File: src/rtl/led_matrix_pkg.sv
// Shared definitions for the LED pattern link receive path.
//   rx_state_t     : receiver FSM states (HUNT = waiting for frame_sync, RECEIVE = locked)
//   LED_FRAME_BITS : default bits per frame
//   LED_RX_ERR_W   : default width of the saturating sync-error counter
package led_matrix_pkg;

    typedef enum logic {
        HUNT    = 1'b0,
        RECEIVE = 1'b1
    } rx_state_t;

    localparam int LED_FRAME_BITS = 16;
    localparam int LED_RX_ERR_W   = 4;

endpackage

File: src/rtl/led_rx_shift_reg.sv
// Indexed-bit load register with synchronous clear.
// Holds the first WIDTH bits of a frame while it is being received.
//   clk     : clock
//   clr     : synchronous clear, active high
//   load_en : write one bit this cycle
//   restart : start of a new frame; bit 0 <= din, all other bits cleared
//   idx     : bit position written when load_en=1 and restart=0
//   din     : bit value to write
//   shreg   : current register contents
module led_rx_shift_reg #(
    parameter int WIDTH = 15,
    parameter int IDX_W = 4
) (
    input  logic             clk,
    input  logic             clr,
    input  logic             load_en,
    input  logic             restart,
    input  logic [IDX_W-1:0] idx,
    input  logic             din,
    output logic [WIDTH-1:0] shreg
);

    logic [WIDTH-1:0] shreg_reg;
    logic [WIDTH-1:0] shreg_next;

    // Clearing the upper bits on restart guarantees that no bit of an
    // abandoned frame can ever surface in a later completed word.
    generate
        for (genvar gi = 0; gi < WIDTH; gi++) begin : g_bit
            if (gi == 0) begin : g_first
                assign shreg_next[gi] = !load_en ? shreg_reg[gi] :
                                        (restart || idx == IDX_W'(gi)) ? din : shreg_reg[gi];
            end else begin : g_rest
                assign shreg_next[gi] = !load_en ? shreg_reg[gi] :
                                        restart ? 1'b0 :
                                        (idx == IDX_W'(gi)) ? din : shreg_reg[gi];
            end
        end
    endgenerate

    always_ff @(posedge clk) begin
        if (clr) begin
            shreg_reg <= '0;
        end else begin
            shreg_reg <= shreg_next;
        end
    end

    assign shreg = shreg_reg;

endmodule

File: src/rtl/led_pattern_receiver.sv
// LED pattern serial-link deserializer.
// Samples data_in on each bit_en strobe (LSB first), aligns to frame_sync,
// and presents each complete FRAME_BITS-wide word on a registered pattern
// with a one-cycle frame_valid pulse.
//   clk_in      : system clock
//   rst_n       : synchronous reset, active low
//   bit_en      : sample strobe
//   data_in     : serial bit, valid when bit_en=1
//   frame_sync  : current bit is bit 0 (only looked at when bit_en=1)
//   pattern     : last complete frame
//   frame_valid : one-cycle pulse when pattern updates
//   bit_idx     : index of the next expected bit
//   locked      : high while in RECEIVE
//   sync_err    : saturating count of misaligned frame_sync events
// Optional build macro LED_RX_STABLE_FILTER_EN: a completed frame is only
// published when it equals the previous completed frame.
module led_pattern_receiver
    import led_matrix_pkg::*;
#(
    parameter int FRAME_BITS = LED_FRAME_BITS,
    parameter int ERR_W      = LED_RX_ERR_W
) (
    input  logic                          clk_in,
    input  logic                          rst_n,
    input  logic                          bit_en,
    input  logic                          data_in,
    input  logic                          frame_sync,
    output logic [FRAME_BITS-1:0]         pattern,
    output logic                          frame_valid,
    output logic [$clog2(FRAME_BITS)-1:0] bit_idx,
    output logic                          locked,
    output logic [ERR_W-1:0]              sync_err
);

    localparam int IDX_W = $clog2(FRAME_BITS);
    localparam logic [IDX_W-1:0] LAST_IDX = IDX_W'(FRAME_BITS - 1);

    rx_state_t             state_reg, state_next;
    logic [IDX_W-1:0]      bit_idx_reg, bit_idx_next;
    logic [FRAME_BITS-1:0] pattern_reg, pattern_next;
    logic                  frame_valid_reg, frame_valid_next;
    logic [ERR_W-1:0]      sync_err_reg, sync_err_next;

    logic                  sr_load;
    logic                  sr_restart;
    logic                  misalign;
    logic                  complete;
    logic [FRAME_BITS-2:0] shreg;
    logic [FRAME_BITS-1:0] frame_word;

    // The last bit is never stored: it goes straight into pattern together
    // with the FRAME_BITS-1 bits already held.
    led_rx_shift_reg #(
        .WIDTH (FRAME_BITS - 1),
        .IDX_W (IDX_W)
    ) u_shreg (
        .clk     (clk_in),
        .clr     (!rst_n),
        .load_en (sr_load),
        .restart (sr_restart),
        .idx     (bit_idx_reg),
        .din     (data_in),
        .shreg   (shreg)
    );

    assign frame_word = {data_in, shreg};

`ifdef LED_RX_STABLE_FILTER_EN
    logic [FRAME_BITS-1:0] prev_reg;
    logic                  prev_valid_reg;

    always_ff @(posedge clk_in) begin
        if (!rst_n || misalign) begin
            prev_reg       <= '0;
            prev_valid_reg <= 1'b0;
        end else if (complete) begin
            prev_reg       <= frame_word;
            prev_valid_reg <= 1'b1;
        end
    end
`endif

    always_comb begin
        state_next       = state_reg;
        bit_idx_next     = bit_idx_reg;
        pattern_next     = pattern_reg;
        frame_valid_next = 1'b0;
        sync_err_next    = sync_err_reg;
        sr_load          = 1'b0;
        sr_restart       = 1'b0;
        misalign         = 1'b0;
        complete         = 1'b0;

        if (bit_en) begin
            case (state_reg)
                HUNT: begin
                    if (frame_sync) begin
                        sr_load      = 1'b1;
                        sr_restart   = 1'b1;
                        bit_idx_next = IDX_W'(1);
                        state_next   = RECEIVE;
                    end
                end
                RECEIVE: begin
                    if (frame_sync) begin
                        // Sync always restarts the frame; it is only an
                        // error when the previous frame was left unfinished.
                        sr_load      = 1'b1;
                        sr_restart   = 1'b1;
                        bit_idx_next = IDX_W'(1);
                        if (bit_idx_reg != '0) begin
                            misalign = 1'b1;
                            if (sync_err_reg != '1) begin
                                sync_err_next = sync_err_reg + 1'b1;
                            end
                        end
                    end else if (bit_idx_reg == LAST_IDX) begin
                        complete     = 1'b1;
                        bit_idx_next = '0;
                    end else begin
                        sr_load      = 1'b1;
                        sr_restart   = (bit_idx_reg == '0);
                        bit_idx_next = bit_idx_reg + 1'b1;
                    end
                end
                default: state_next = HUNT;
            endcase
        end

`ifdef LED_RX_STABLE_FILTER_EN
        if (complete && prev_valid_reg && (frame_word == prev_reg)) begin
            pattern_next     = frame_word;
            frame_valid_next = 1'b1;
        end
`else
        if (complete) begin
            pattern_next     = frame_word;
            frame_valid_next = 1'b1;
        end
`endif
    end

    always_ff @(posedge clk_in) begin
        if (!rst_n) begin
            state_reg       <= HUNT;
            bit_idx_reg     <= '0;
            pattern_reg     <= '0;
            frame_valid_reg <= 1'b0;
            sync_err_reg    <= '0;
        end else begin
            state_reg       <= state_next;
            bit_idx_reg     <= bit_idx_next;
            pattern_reg     <= pattern_next;
            frame_valid_reg <= frame_valid_next;
            sync_err_reg    <= sync_err_next;
        end
    end

    assign pattern     = pattern_reg;
    assign frame_valid = frame_valid_reg;
    assign bit_idx     = bit_idx_reg;
    assign locked      = (state_reg == RECEIVE);
    assign sync_err    = sync_err_reg;

endmodule
File: config.mk
export PLATFORM = ihp-sg13g2
export DESIGN_NAME = led_pattern_receiver
export DESIGN_NICKNAME = d
export VERILOG_FILES = /design/src/rtl/led_matrix_pkg.sv /design/src/rtl/led_rx_shift_reg.sv /design/src/rtl/led_pattern_receiver.sv
export SDC_FILE = /design/constraint.sdc
export NUM_CORES = 1
export LEC_CHECK = 0
export BUFFER_PORTS_ARGS = -buffer_cell sg13g2_buf_2
export CAP_MARGIN = 20
export CORE_AREA = 20 20 118 121
export CTS_BUF_LIST = sg13g2_buf_8 sg13g2_buf_16
export DETAILED_ROUTE_END_ITERATION = 10
export DIE_AREA = 0 0 138 141
export PLACE_DENSITY = 0.68
export SLEW_MARGIN = 10
export SYNTH_ARGS = -nofsm -noshare
export SYNTH_HDL_FRONTEND = slang
export SYNTH_SLANG_ARGS = --single-unit
File: constraint.sdc
create_clock -name clk_in -period 1.9 [get_ports clk_in]
set_clock_uncertainty 0.05 [all_clocks]
set_input_delay 0.095 -clock clk_in [delete_from_list [all_inputs] [get_ports clk_in]]
set_output_delay 0.095 -clock clk_in [all_outputs]
set_load 0.01 [all_outputs]
==> results_dict.tcl, run 1 <==
set metrics [dict create \
    largest_register_ffs 16 \
    synthMuxAreaShare_pct 0 \
    start_util_pct 38.7 \
    final_cell_count_no_fill 323 \
    synth_area_um2 3710 \
    slew_headroom_pct 80.5 \
    wl_per_cell_um 20.7 \
    hold_buffers 0 \
    grt_pass1_vias 1820 \
    grt-ovfl-total 0 \
    io_buffer_count 30 \
    synth_compound_area_share_pct 22.4 \
    h-tree-depth 3 \
    syn_inst 232 \
    endpoint_kind "register" \
    clock_latency_ps 180 \
    drv_fanout 0 \
    rsz0062_at_grt "false" \
    dr.max_layer_used "Metal4" \
    cts_setup_buffers 0 \
    p_leak_nw 326 \
    worst_slew_pin_slew_ps 490 \
    clock-root-buffer "buf_8" \
    powerDensity_nw_per_um2 406 \
    slew_violations 0 \
    routed-wl-metal3_um 2990 \
    finalSetupViolations 0 \
    synth_simple_gate_area_share_pct 17.7 \
    final_hold_viol_count 0 \
    antenna_found_initial 0 \
    dp_cells 307 \
    power_mw 1.84 \
    drc 0 \
    path_max_fanout 8 \
    period_minus_slack_ps 1460 \
    dr.pass1.iters 4 \
    yosysWarningCount 1 \
    max_freq_ghz 0.686 \
    clk_pin_slew_ps 30 \
    setup_tns_ps 0 \
    antenna_left 0 \
    cts_tree "done" \
    status "complete, no violations" \
    peakVddDrop_uv 3990 \
    initialDrtViolationCount 88 \
    metal2_length_um 3580 \
    chipWidth_um 138 \
    drive_above_1_share_pct 12.4 \
    cts.repair.resized 0 \
    synth_xor_area_share_pct 0 \
    worstPathArrival_ps 1440 \
    totalWireLength_um 6700 \
    metal4_length_um 133 \
    crit_required_ps 1890 \
    n_antenna_cell 0 \
    place_congestion 0.518 \
    syn_to_final_growth_pct 22.1 \
    rows 26 \
    io_pins 31 \
    seq_area_frac_synth_pct 54.1 \
    fin_nets 323 \
    well_tap_count 0 \
    die_h_um 141 \
    hp-class "in -> reg" \
    cts_sinks 41 \
    avgSynthCellArea_um2 16.0 \
    numCtsBuffers 9 \
    cap_violations 0 \
    fin_crit_sh_pct 76.7 \
    vias_per_cell 5.67 \
    crit_path_start_kind "register" \
    ys_types 25 \
    synth_comb_area_leader "compound AO/OA/AOI/OAI gates" \
    synth_seq_cells 41 \
    core_um2 9580 \
    groute.usage.overall_pct 4.89 \
    die_area_um2 19500 \
    crit_type "reg -> reg" \
    grt_pass1_wl_um 10700 \
    dp.final_hpwl_um 5230 \
    clockBufferDepth 2 \
    vias 1832 \
    grt_start_max_net_pins 9 \
]
## layout by cell type (no fill, tap or decap)
cell      count
a21oi_1      32
a221oi_1      8
a22oi_1       5
and2_1        2
and3_1        1
and4_1        2
buf_1        22
buf_2        30
buf_8         9
dfrbpq_1     41
inv_1        17
nand2_1      34
nand2b_1      7
nand3_1       8
nand3b_1      2
nand4_1       1
nor2_1        8
nor2_2        1
nor2b_1       4
nor3_1        4
nor4_1        2
o21ai_1      41
or3_1         1
tiehi        41
## logic make-up after synthesis
group / after synthesis
compound gates: 86
flops: 41
other cells: 1
simple gates: 77
buf+inv: 27
## final timing paths
check / startpoint / end / slack (ps) / cells past startpoint
max reg2reg: bit_idx[3] / u_shreg.shreg[5] / 440 / 7
max: bit_idx[3] / u_shreg.shreg[5] / 440 / 7
min reg2reg: u_shreg.shreg[8] / pattern[8] / 240 / 2
min: data_in / pattern[15] / 60 / 3
## worst max-delay path: stages, from the launching register on
cell and delay, ps:
dfrbpq_1 220, buf_1 140, nand4_1 160, a221oi_1 270
buf_1 210, buf_1 140, o21ai_1 80, o21ai_1 50
## through the flow
| stage | utilization [%] | hold slack, ps | setup WS (ps) | area, µm² |
|---|---|---|---|---|
| floorplan | - | 127 | 669 | 4000 |
| global placement | 44.7 | 229 | 521 | 4280 |
| detailed placement | 44.7 | 234 | 454 | 4280 |
| CTS | 47.3 | 56.1 | 444 | 4530 |
| global route | 47.3 | 52.0 | 298 | 4530 |
| finish | 47.3 | 64.0 | 442 | 4530 |
## where the power goes
| group | total, mW | internal, mW | switching [mW] |
|---|---|---|---|
| clock network | 0.594 | 0.359 | 0.235 |
| logic | 0.0686 | 0.0184 | 0.0502 |
| registers | 1.18 | 1.17 | 0.00375 |
## cell usage after synthesis
cell type   n  area [µm²]
and2_1      2        18.1
inv_1      10        54.4
a221oi_1    8         116
nor2_2      1        10.9
nor4_1      2        21.8
nand3b_1    2        25.4
or3_1       1        12.7
buf_1      12        87.1
nand4_1     1        10.9
a22oi_1     5        54.2
buf_8       1        23.6
nor3_1      4        36.3
buf_2       3        27.2
nor2_1      8        58.1
o21ai_1    41         372
nand2_1    34         247
buf_4       1        14.5
a21oi_1    32         290
tiehi       1        7.26
nand2b_1    7        63.5
and3_1      1        12.7
nor2b_1     4        36.3
dfrbpq_1   41        2010
and4_1      2        29.0
nand3_1     8        72.6
## layout make-up
type,instances,area [µm²]
clock buffer,9,212
sequential,41,2010
multi-input combinational,163,1490
timing repair buffer,52,432
clock inverter,7,38.1
fill,615,5050
tie,41,298
inverter,10,54.4
## per-layer routing
metal,global-route usage (%),vias to the layer above
Metal1,-,991
Metal2,12.4,810
Metal3,7.77,31
Metal4,0,0
Metal5,0,-
No activity file was read; power rests on OpenSTA's default activity.
==> inputs of run 2 (changes only) <==
--- a/config.mk
+++ b/config.mk
@@ -5,12 +5,13 @@
 export SDC_FILE = /design/constraint.sdc
 export NUM_CORES = 1
 export LEC_CHECK = 0
+export ABC_AREA = 1
 export BUFFER_PORTS_ARGS = -buffer_cell sg13g2_buf_2
 export CAP_MARGIN = 20
-export CORE_AREA = 20 20 118 121
+export CORE_AREA = 20 20 120 123
 export CTS_BUF_LIST = sg13g2_buf_8 sg13g2_buf_16
 export DETAILED_ROUTE_END_ITERATION = 10
-export DIE_AREA = 0 0 138 141
+export DIE_AREA = 0 0 140 143
 export PLACE_DENSITY = 0.68
 export SLEW_MARGIN = 10
 export SYNTH_ARGS = -nofsm -noshare
==> constraint.sdc (replaced) <==
create_clock -name clk_in -period 1.4 [get_ports clk_in]
set_clock_uncertainty 0.05 [all_clocks]
set_input_delay 0.07 -clock clk_in [delete_from_list [all_inputs] [get_ports clk_in]]
set_output_delay 0.07 -clock clk_in [all_outputs]
set_load 0.01 [all_outputs]
==> run 2 against run 1 <==
Against the previous run: worst hold slack got worse by 39 ps; cell area up 5.0%; die area up 2.9%; total power up 41%; clock power rose by 37%; routed wire length shrank 4.5%; final cell count increased by 15%; count of clock-buffer cells in the layout unchanged; fmax rose by 23%; register-to-register slack worse by 230 ps; flip-flop and latch count stayed put; core utilization is 1.2 points higher; critical path type unchanged; largest cell class unchanged; largest power group unchanged; highest routed layer is now Metal5.
==> results_dict.tcl, run 2 <==
set metrics [dict create \
    crit_required_ps 1410 \
    synth_ff_type "dfrbpq_1" \
    io_pins 31 \
    period_minus_slack_ps 1190 \
    drive_above_1_share_pct 12.6 \
    powerDensity_nw_per_um2 545 \
    slew_violations 0 \
    p_leak_nw 335 \
    dp.final_hpwl_um 5050 \
    die_h_um 143 \
    max_freq_ghz 0.840 \
    path_max_fanout 8 \
    avgSynthCellArea_um2 14.1 \
    yosysWarningCount 1 \
    drv_fanout 0 \
    reg2reg_slack_ps 210 \
    groute.usage.overall_pct 4.72 \
    cts_tree "done" \
    crit_path_start_kind "register" \
    synth_compound_area_share_pct 10.6 \
    status "complete, no violations" \
    place_congestion 0.497 \
    grt_start_max_net_pins 9 \
    syn_inst 278 \
    rsz0062_at_grt "false" \
    totalWireLength_um 6400 \
    finalSetupViolations 0 \
    die_area_um2 20000 \
    synth_comb_area_leader "simple AND/OR/NAND/NOR gates" \
    hp-class "in -> reg" \
    cap_violations 0 \
    dr.pass1.iters 4 \
    setup_tns_ps 0 \
    initialDrtViolationCount 73 \
    ys_types 23 \
    worstPathArrival_ps 1200 \
    well_tap_count 0 \
    drc 0 \
    grt-ovfl-total 0 \
    peakVddDrop_uv 5880 \
    synth_area_um2 3920 \
    start_util_pct 39.9 \
    chipWidth_um 140 \
    numCtsBuffers 9 \
    ys_top_cells_by_area "dfrbpq_1 51%, nand2_1 12%, nand3_1 7.6%" \
    syn_to_final_growth_pct 21.4 \
    crit_path_top_delay_cell "dfrbpq_1" \
    crit_type "reg -> reg" \
    core_um2 9810 \
    fin_crit_sh_pct 85.0 \
    clock_latency_ps 180 \
    grt_pass1_vias 1857 \
    rows 26 \
    crit_chain "nor2_2 -> nand3_1 -> nand3_1 -> buf_2 -> nand3_1 -> nor2b_1" \
    clockBufferDepth 2 \
    vias 1825 \
    largest_register_ffs 16 \
    worst_slew_pin_slew_ps 256 \
    clock-root-buffer "buf_8" \
    vias_per_cell 4.89 \
    n_antenna_cell 0 \
    endpoint_kind "register" \
    cts_setup_buffers 0 \
    wl_per_cell_um 17.2 \
    synth_most_common_cell "nand2_1" \
    antenna_found_initial 0 \
    grt_pass1_wl_um 10400 \
    synthMuxAreaShare_pct 0 \
    hold_buffers 0 \
    seq_area_frac_synth_pct 51.3 \
    slowest_delay_ps 220 \
    ys_top_cells_by_count "66 x nand2_1, 41 x dfrbpq_1, 39 x inv_1" \
    cts.repair.resized 0 \
    antenna_left 0 \
    fin_nets 373 \
    fin_util_pct 48.5 \
    synth_top_area_share_pct 51.3 \
    synth.largest_area_cell "dfrbpq_1" \
    final_hold_viol_count 0 \
    cp_common_cell "nand3_1" \
    layout_commonest_cell "nand2_1" \
    synth_seq_cells 41 \
    synth_simple_gate_area_share_pct 28.1 \
    slew_headroom_pct 89.8 \
    h-tree-depth 3 \
    final_cell_mix "66 x nand2_1, 46 x inv_1, 41 x dfrbpq_1, 41 x tiehi, 33 x nand3_1" \
    io_buffer_count 30 \
    cts_sinks 41 \
    clk_pin_slew_ps 30 \
    synth_xor_area_share_pct 0.370 \
]
## run 2: where the power goes
part / internal (mW) / switching [mW] / total [mW]
combinational: 0.0505 / 0.0947 / 0.145
sequential: 1.62 / 0.0122 / 1.64
clock: 0.487 / 0.325 / 0.812
total: 2.16 / 0.432 / 2.59
## run 2: cell families (layout without fill, tap and decap cells)
| kind of cell | count (synthesis) | count (layout) |
|---|---|---|
| buffers and inverters | 55 | 110 |
| DFF | 41 | 41 |
| AOI/OAI and AO/OA | 45 | 45 |
| and+or+nand+nor | 135 | 135 |
| other | 1 | 41 |
| xor gates and xnor gates | 1 | 1 |
## run 2: layer usage
metal | global-route usage (%) | share of wire (%) | wire length, µm | vias up
Metal4 | 0 | 2.1 | 132 | 2
Metal1 | - | - | - | 1052
Metal2 | 11.4 | 51 | 3280 | 748
Metal3 | 7.94 | 47 | 2980 | 23
Metal5 | 0 | 0.094 | 6 | -
## run 2: worst max-delay path: cells and delay by family (launching register included)
family                 cells  cell delay [ps]
buffers and inverters      1              160
AND/OR/NAND/NOR            5              650
flip-flops                 1              220
## run 2: path summary, 6_finish.rpt
check                                 from                to  depth (start not counted)
worst min register to register  pattern[0]        pattern[0]                          2
worst max register to register  bit_idx[2]  u_shreg.shreg[9]                          6
worst max-delay path            bit_idx[2]  u_shreg.shreg[9]                          6
worst min-delay path               data_in  u_shreg.shreg[0]                          3
## run 2: final cells by class
cell class | count | area [µm²]
Clock buffer | 9 | 212
Inverter | 40 | 220
Multi-Input combinational cell | 181 | 1530
Sequential cell | 41 | 2010
Tie cell | 41 | 298
Clock inverter | 7 | 38.1
Timing Repair Buffer | 54 | 455
Fill cell | 611 | 5050
## run 2: metrics by stage
stage / hold WS, ps / std cells / total power [mW] / area, µm² / setup WS, ps
detailed placement: 212 / 357 / 1.80 / 4510 / 218
floorplan: 120 / 318 / 1.76 / 4210 / 377
global placement: 211 / 357 / 1.79 / 4510 / 251
CTS: 22.1 / 373 / 2.62 / 4760 / 207
finish: 25.2 / 373 / 2.59 / 4760 / 210
global route: 25.1 / 373 / 2.69 / 4760 / 82.1
